===== src/rtl/shifter_sll_pipe_pkg.sv =====
// Shared ALU package: function codes, widths
// and the stage register bundle of the SLL pipe.
package shifter_sll_pipe_pkg;

  localparam int DATA_W  = 32;
  localparam int SHAMT_W = 5;
  localparam int FN_W    = 6;

  localparam logic [FN_W-1:0] FN_SLL = 6'b000000;
  localparam logic [FN_W-1:0] FN_SRL = 6'b000010;

  typedef logic [DATA_W-1:0]  word_t;
  typedef logic [SHAMT_W-1:0] shamt_t;
  typedef logic [FN_W-1:0]    fn_t;

  typedef struct packed {
    logic   v;
    word_t  data;
    shamt_t sh;
  } sll_st_t;

  function automatic sll_st_t st_make(
    input logic   v,
    input word_t  data,
    input shamt_t sh
  );
    sll_st_t s;
    s.v    = v;
    s.data = data;
    s.sh   = sh;
    return s;
  endfunction

endpackage


===== src/rtl/shifter_sll_pipe_if.sv =====
// Operand/result handshake bundle of the
// SLL pipe; master drives, slave computes.
interface shifter_sll_pipe_if;
  import shifter_sll_pipe_pkg::*;

  logic  in_valid;
  logic  in_ready;
  word_t dataA;
  word_t dataB;
  fn_t   Signal;
  logic  out_valid;
  logic  out_ready;
  word_t dataOut;
  logic  busy;

  modport master (
    output in_valid,
    output dataA,
    output dataB,
    output Signal,
    output out_ready,
    input  in_ready,
    input  out_valid,
    input  dataOut,
    input  busy
  );

  modport slave (
    input  in_valid,
    input  dataA,
    input  dataB,
    input  Signal,
    input  out_ready,
    output in_ready,
    output out_valid,
    output dataOut,
    output busy
  );

endinterface


===== src/rtl/shifter_sll_pipe_sll_stage.sv =====
// One registered log-shifter stage: shifts by
// DIST when the matching shift bit is set.
module sll_stage
  import shifter_sll_pipe_pkg::*;
#(
  parameter int DIST = 1
) (
  input  logic    clk,
  input  logic    rst_n,
  input  logic    en,
  input  sll_st_t d,
  output sll_st_t q
);

  localparam int K = $clog2(DIST);

  word_t shifted;

  // Conditional shift by this stage's distance
  always_comb begin
    shifted = d.data;
    if (d.sh[K]) shifted = d.data << DIST;
  end

  // Valid follows every advance; payload only
  // loads on a real entry so bubbles keep it
  always_ff @(posedge clk or negedge rst_n) begin
    if (!rst_n) begin
      q <= '0;
    end else if (en) begin
      q.v <= d.v;
      if (d.v) begin
        q.data <= shifted;
        q.sh   <= d.sh;
      end
    end
  end

endmodule


===== src/rtl/shifter_sll_pipe.sv =====
// Five-stage logical left shifter with a
// global-stall valid/ready handshake.
module shifter_sll_pipe
  import shifter_sll_pipe_pkg::*;
#(
  parameter fn_t SLL    = FN_SLL,
  parameter int  STAGES = 5
) (
  input  logic clk,
  input  logic reset,
  shifter_sll_pipe_if.slave bus
);

  logic    advance;
  logic    accept;
  logic    any_v;
  sll_st_t st_d [STAGES];
  sll_st_t st_q [STAGES];

  logic unused_hi;
  assign unused_hi = ^bus.dataB[DATA_W-1:SHAMT_W];

  // Whole pipe moves unless the output is held
  always_comb begin
    advance = !st_q[STAGES-1].v || bus.out_ready;
    accept  = bus.in_valid && (bus.Signal == SLL);
  end

  assign st_d[0] = st_make(
    accept,
    bus.dataA,
    bus.dataB[SHAMT_W-1:0]
  );

  for (genvar k = 0; k < STAGES; k++) begin : g_st
    if (k > 0) begin : g_link
      assign st_d[k] = st_q[k-1];
    end
    sll_stage #(
      .DIST (1 << k)
    ) u_stage (
      .clk   (clk),
      .rst_n (reset),
      .en    (advance),
      .d     (st_d[k]),
      .q     (st_q[k])
    );
  end

  // Pipe occupancy for the busy flag
  always_comb begin
    any_v = 1'b0;
    for (int k = 0; k < STAGES; k++)
      any_v = any_v | st_q[k].v;
  end

  // Handshake and result outputs
  always_comb begin
    bus.in_ready  = advance;
    bus.out_valid = st_q[STAGES-1].v;
    bus.dataOut   = st_q[STAGES-1].data;
    bus.busy      = any_v;
  end

endmodule


===== src/flat_wrapper.sv =====
// flat-port wrapper written by rule: the top's interface ports become plain ports
module shifter_sll_pipe_flat import shifter_sll_pipe_pkg::*;
#(
  parameter fn_t SLL    = FN_SLL,
  parameter int  STAGES = 5
)
  (clk, reset, bus_in_valid, bus_dataA, bus_dataB, bus_Signal, bus_out_ready, bus_in_ready, bus_out_valid, bus_dataOut, bus_busy);
  shifter_sll_pipe_if bus_i ();
  input  logic clk;
  input  logic reset;
  input wire logic [$bits(bus_i.in_valid)-1:0] bus_in_valid;
  input wire logic [$bits(bus_i.dataA)-1:0] bus_dataA;
  input wire logic [$bits(bus_i.dataB)-1:0] bus_dataB;
  input wire logic [$bits(bus_i.Signal)-1:0] bus_Signal;
  input wire logic [$bits(bus_i.out_ready)-1:0] bus_out_ready;
  output wire logic [$bits(bus_i.in_ready)-1:0] bus_in_ready;
  output wire logic [$bits(bus_i.out_valid)-1:0] bus_out_valid;
  output wire logic [$bits(bus_i.dataOut)-1:0] bus_dataOut;
  output wire logic [$bits(bus_i.busy)-1:0] bus_busy;
  assign bus_i.in_valid = bus_in_valid;
  assign bus_i.dataA = bus_dataA;
  assign bus_i.dataB = bus_dataB;
  assign bus_i.Signal = bus_Signal;
  assign bus_i.out_ready = bus_out_ready;
  assign bus_in_ready = bus_i.in_ready;
  assign bus_out_valid = bus_i.out_valid;
  assign bus_dataOut = bus_i.dataOut;
  assign bus_busy = bus_i.busy;
  shifter_sll_pipe #(.SLL(SLL), .STAGES(STAGES)) u_core (.clk(clk), .reset(reset), .bus(bus_i));
endmodule

===== config.mk =====
export PLATFORM = asap7
export DESIGN_NAME = shifter_sll_pipe_flat
export DESIGN_NICKNAME = d
export VERILOG_FILES = /design/src/rtl/shifter_sll_pipe_pkg.sv /design/src/rtl/shifter_sll_pipe_if.sv /design/src/rtl/shifter_sll_pipe_sll_stage.sv /design/src/rtl/shifter_sll_pipe.sv /design/src/flat_wrapper.sv
export SDC_FILE = /design/constraint.sdc
export NUM_CORES = 1
export LEC_CHECK = 0
export BUFFER_PORTS_ARGS = -buffer_cell BUFx2_ASAP7_75t_R
export CAP_MARGIN = 20
export CORE_UTILIZATION = 40
export CORNER = WC
export DETAILED_ROUTE_END_ITERATION = 10
export REMOVE_ABC_BUFFERS = 1
export SETUP_SLACK_MARGIN = 10.0
export SLEW_MARGIN = 20
export SYNTH_ARGS = -nofsm -noshare
export SYNTH_HDL_FRONTEND = slang
export SYNTH_SLANG_ARGS = --single-unit

===== constraint.sdc =====
# times in ps, capacitances in fF
create_clock -name clk -period 930 [get_ports clk]
set_clock_uncertainty 15 [all_clocks]
set_input_delay 186 -clock clk [delete_from_list [all_inputs] [get_ports clk]]
set_output_delay 186 -clock clk [all_outputs]
set_load 2 [all_outputs]

==> results of run 1 <==
-- area by class of cell --
| cell class | instances | area [µm²] | area share |
|---|---|---|---|
| Sequential cell | 175 | 66.3 | 0.453 |
| Multi-Input combinational cell | 517 | 49.7 | 0.339 |
| Tie cell | 175 | 7.65 | 0.0522 |
| Timing Repair Buffer | 95 | 7.35 | 0.0501 |
| Inverter | 139 | 6.14 | 0.0419 |
| Tap cell | 130 | 3.79 | 0.0259 |
| Clock buffer | 19 | 3.51 | 0.0240 |
| Clock inverter | 13 | 2.11 | 0.0144 |
-- power by group through the flow --
| stage | clock network (µW) | registers (µW) | logic [µW] |
|---|---|---|---|
| after global routing | 144 | 229 | 124 |
| after global placement | 0 | 230 | 114 |
| after detailed placement | 0 | 231 | 116 |
| final | 136 | 227 | 115 |
| after floorplan | 0 | 229 | 90.7 |
| after CTS | 138 | 227 | 116 |
-- synth_stat cells, drive strengths merged --
cell	count	area [µm²]
AND2	34	2.97
AND3	8	0.700
AND5	1	0.117
AO21	137	12.0
AOI21	5	0.583
BUF	62	5.29
DFFASRHQN	175	66.3
INV	139	6.08
NAND2	137	12.0
NOR2	5	0.496
OA21	38	3.88
OA211	98	11.4
OAI21	26	3.03
OR2	4	0.350
OR3	22	1.92
OR4	1	0.102
OR5	1	0.117
TIEHI	1	0.0437
-- per-stage QoR --
step / setup slack, ps / total power, µW / util
detailed placement: 313 / 346 / 0.450
CTS: 323 / 482 / 0.468
floorplan: 138 / 319 / -
global route: 305 / 498 / 0.469
finish: 328 / 479 / 0.469
global placement: 318 / 344 / 0.450
-- final timing paths --
path	start	endpoint	slack, ps	depth (start not counted)
setup / recovery	u_core.g_st[4].u_stage.q[37]$_DFFE_PN0P_	bus_in_ready	328	3
hold / removal	u_core.g_st[4].u_stage.q[9]$_DFFE_PN0P_	u_core.g_st[4].u_stage.q[9]$_DFFE_PN0P_	67	1
setup reg to reg	u_core.g_st[4].u_stage.q[37]$_DFFE_PN0P_	u_core.g_st[0].u_stage.q[3]$_DFFE_PN0P_	415	5
hold reg to reg	u_core.g_st[4].u_stage.q[9]$_DFFE_PN0P_	u_core.g_st[4].u_stage.q[9]$_DFFE_PN0P_	67	1
max in group asynchronous	reset	u_core.g_st[2].u_stage.q[26]$_DFFE_PN0P_	603	2
min in group asynchronous	reset	u_core.g_st[0].u_stage.q[3]$_DFFE_PN0P_	73	1
-- cells by family (layout without fill, tap and decap cells) --
group | after synthesis | in the layout | share of synthesized area
other | 1 | 175 | 0.000343
flip-flops | 175 | 175 | 0.521
buffers and inverters | 201 | 266 | 0.0892
AND/OR/NAND/NOR | 213 | 213 | 0.147
AO/OA/AOI/OAI | 304 | 304 | 0.243
-- worst max-delay path: stages (launching register included) --
cell and delay (ps):
DFFASRHQNx1 108, NOR2x2 51, INVx1 63, BUFx2 52
-- layer usage --
layer	up-vias	GRT usage	part of all wire
M1	3208	-	-
M5	0	0.0182	0.029
M4	48	0.0205	0.063
M7	-	0	0
M2	4397	0.167	0.45
M3	248	0.123	0.46
M6	0	0	0
==> results.toml, run 1 <==
[routing]
m3_length_um = 944
vias = 7901
drc = 0
route.m4.wl_um = 129
avgViaCountPerCell = 6.26
routed_wl_um = 2040
drt-wirelength-per-cell_um = 1.62
drtAntennaViolNets = 0
route.layer.m2.wl_um = 910
drtIter0Drc = 244
firstDrtPassIters = 3

[global_routing]
grt-ovfl-total = 0
grt_max_degree = 97
grt_pass1_vias = 7285
grt_use_total = 0.0666
grt_pass1_wl_um = 3460

[floorplan]
core_area_um2 = 313
num_rows = 65
io_pins = 109
die_h_um = 19.8
die_area_um2 = 394
die_x_um = 19.8
start_util = 0.407

[clock_tree]
clock_latency_ps = 127
cts_max_level = 4
cts_resized = 0
cts_hold_buf = 0
cts-root-buf = "BUFx4"
post-cts-setup-buffers = 0
cts_buffers = 17
tritoncts = "built"
clk_pin_slew_worst_paths_ps = 27
clock_path_buffers = 2
cts_sinks = 175

[timing]
finalHoldViolations = 0
slew_headroom = 0.308
tns_ps = 0
slew_violations = 0
setup_viol = 0
fmax_mhz = 1660
fin_crit_sh = 0.648
worst_slew_pin_slew_ps = 221
period_needed_ps = 602
rsz0062_at_grt = "false"
hold_slack_ps = 66.6

[min_path]
hold_path_class = "reg2reg"

[layout]
largest_reg_flops = 175
largest_register = "u_core.g_st.u_stage.q"
drive_above_1_share = 0.270
largest_registers = "u_core.g_st.u_stage.q (175)"
antenna_cells = 0
layout-area-overhead-vs-synth_pct = 15.0
nets = 1194
final_area_um2 = 147
fin_cells = 1263
layout_common_cells = "175 x DFFASRHQNx1, 175 x TIEHIx1, 137 x NAND2x1, 137 x AO21x1, 135 x INVx1"
final.fill_count = 1771

[power_and_ir_drop]
seq_power_share = 0.474
switching_share = 0.319
p_sw_uw = 153
p_per_area_nw_per_um2 = 3270
combinationalPowerShare = 0.241
p_clk_frac = 0.285
p_leak_uw = 1.44
vdd_ir_drop_max_v = 0.00109
p_int_uw = 324

[placed_design]
portBuffers = 81
placed_cells = 1229
routabilityCongestion = 0.510
hpwl_um = 1480
placed_cell_area_um2 = 141

[critical_path]
crit_type = "reg2out"
cp_max_fo = 10
worstSetupEndpointType = "primary output"
critPathArrivalTime_ps = 401
worstPathRequired_ps = 729
start_kind = "flop"

[yosys]
synthCells = 894
yosysSeqAreaShare = 0.521
yosys_warnings = 1
syn_avg_cell_area_um2 = 0.143
synth_cell_type_count = 22
ys_ff_latch = 175
synthesis.area_um2 = 127

[run_status]
status = "finished clean"

[flow_run]
maxCapViolations = 0
Note: power is estimated with default switching activity, not from simulation.
==> run 2: changes to the inputs <==
==> constraint.sdc (replaced) <==
# times in ps, capacitances in fF
create_clock -name clk -period 520 [get_ports clk]
set_clock_uncertainty 15 [all_clocks]
set_input_delay 104 -clock clk [delete_from_list [all_inputs] [get_ports clk]]
set_output_delay 104 -clock clk [all_outputs]
set_load 2 [all_outputs]
==> run 2 against run 1 <==
  * Sequential power up 78%
  * Power is 81% higher
  * Cell area increased by 1.1%
  * Utilization up 0.51 points
  * Critical path depth up 1
  * First-iteration DRC count decreased by 23%
  * Via count is 0.96% higher
  * Combinational power up 80%
  * Worst setup slack got worse by 290 ps
  * Die area did not move
  * Non-clock buffer count rose by 18
  * Largest cell class unchanged
  * Largest power group unchanged
==> results.toml, run 2 (same netlist as run 1, synthesis figures left out) <==
[run_status]
status = "finished clean"

[layout]
nets = 1212
layout_common_cells = "175 x DFFASRHQNx1, 175 x TIEHIx1, 137 x NAND2x1, 137 x AO21x1, 134 x INVx1"
largest_registers = "u_core.g_st.u_stage.q (175)"
largest_reg_flops = 175
largest_register = "u_core.g_st.u_stage.q"
antenna_cells = 0
layout-area-overhead-vs-synth_pct = 16.3
drive_above_1_share = 0.282
post-route-util = 0.474

[timing]
rsz0062_at_grt = "false"
finalHoldViolations = 0
tns_ps = 0
setup_slack_ps = 34.0
worst_slew_pin_slew_ps = 211
slew_violations = 0
setup_viol = 0
fmax_mhz = 2060
fin_crit_sh = 0.935
hold_slack_ps = 5.15
period_needed_ps = 486
slew_headroom = 0.342

[floorplan]
io_pins = 109
die_h_um = 19.8
die_x_um = 19.8
start_util = 0.407
num_rows = 65
core_area_um2 = 313
die_area_um2 = 394

[routing]
route.layer.m2.wl_um = 908
drt-wirelength-per-cell_um = 1.60
route.m4.wl_um = 140
vias = 7977
drtIter0Drc = 189
drtAntennaViolNets = 0
firstDrtPassIters = 4
avgViaCountPerCell = 6.23
drc = 0
routed_wl_um = 2050
m3_length_um = 943

[global_routing]
grt_pass1_wl_um = 3480
grt_pass1_vias = 7365
grt_use_total = 0.0670
grt_max_degree = 69
grt-ovfl-total = 0

[critical_path]
r2r_start = "u_core.g_st[4].u_stage.q[37]$_DFFE_PN0P_"
critPathArrivalTime_ps = 367
cp_num_buf_inv = 3
cp-startpoint = "u_core.g_st[4].u_stage.q[37]$_DFFE_PN0P_"
slowest_delay_ps = 99
slowest_stage = "DFFASRHQNx1"
worstSetupEndpointType = "primary output"
start_kind = "flop"
crit_chain = "BUFx2 -> AND5x1 -> INVx1 -> BUFx2"
cp_max_fo = 2
critical_path.top_delay_family = "flip-flops"
crit_top_cell = "BUFx2"
crit_type = "reg2out"
worstPathRequired_ps = 401

[flow_run]
maxCapViolations = 0

[clock_tree]
clock_latency_ps = 126
clock_path_buffers = 2
cts_max_level = 4
cts_buffers = 17
cts-root-buf = "BUFx4"
cts_sinks = 175
tritoncts = "built"
clk_pin_slew_worst_paths_ps = 25

[min_path]
hold_path_class = "in2async"

[placed_design]
portBuffers = 81
pre_cts_ws_ps = 30.1
hpwl_um = 1520
routabilityCongestion = 0.517

[power_and_ir_drop]
vdd_ir_drop_max_v = 0.00191
power_uw = 867
p_leak_uw = 1.50
p_per_area_nw_per_um2 = 5850
[run 2: changes by cell type in the layout (fill, tap and decap cells not counted)]
| cell | previous run | this run |
|---|---|---|
| CKINVDCx6p67 | 1 | 0 |
| INVx1 | 135 | 134 |
| INVx3 | 3 | 2 |
| BUFx10 | 17 | 18 |
| BUFx5 | 1 | 3 |
| INVx8 | 0 | 1 |
| BUFx3 | 0 | 4 |
| BUFx6f | 2 | 10 |
| BUFx8 | 1 | 3 |
| INVx4 | 2 | 4 |
| INVx5 | 4 | 2 |
| BUFx2 | 92 | 96 |
| CKINVDCx5p33 | 3 | 1 |
[run 2: through the flow]
step | instance area, µm² | std cells
6_report | 148 | 1280
5_1_grt | 148 | 1280
4_1_cts | 148 | 1281
3_5_place_dp | 142 | 1243
3_3_place_gp | 142 | 1243
2_1_floorplan | 130 | 1006
[run 2: layer usage]
metal | part of all wire | track usage
M7 | 0 | 0
M6 | 0 | 0
M5 | 0.028 | 0.0188
M4 | 0.068 | 0.0180
M3 | 0.46 | 0.128
M2 | 0.44 | 0.165
[run 2: report_power, final]
part	switching [µW]	total, µW	internal, µW
clock network	117	255	138
logic	108	207	98.7
registers	42.8	405	362
[run 2: final cells by class]
cell class                      count  area (µm²)
Fill cell                        1713         165
Sequential cell                   175        66.3
Multi-Input combinational cell    517        49.7
Timing Repair Buffer              113        9.26
Tie cell                          175        7.65
Inverter                          139        6.17
Clock buffer                       22        4.20
Tap cell                          130        3.79
Clock inverter                      9        1.09
[run 2: repair_timing]
| action | in CTS | in global routing |
|---|---|---|
| endpoints found under the setup margin | 1 | 1 |
| setup buffers | 1 | 0 |
| hold buffers | 6 | 0 |
| endpoints found under the hold margin | 70 | 0 |
| gates resized for setup | 2 | 0 |
[run 2: path summary, 6_finish.rpt]
kind	depth (start not counted)	slack (ps)	end
setup / recovery	4	34	bus_busy
hold / removal	2	5	u_core.g_st[0].u_stage.q[5]$_DFFE_PN0P_
setup reg to reg	5	64	u_core.g_st[0].u_stage.q[26]$_DFFE_PN0P_
hold reg to reg	1	66	u_core.g_st[4].u_stage.q[12]$_DFFE_PN0P_
max in group asynchronous	3	320	u_core.g_st[1].u_stage.q[10]$_DFFE_PN0P_
min in group clk	4	21	u_core.g_st[0].u_stage.q[5]$_DFFE_PN0P_
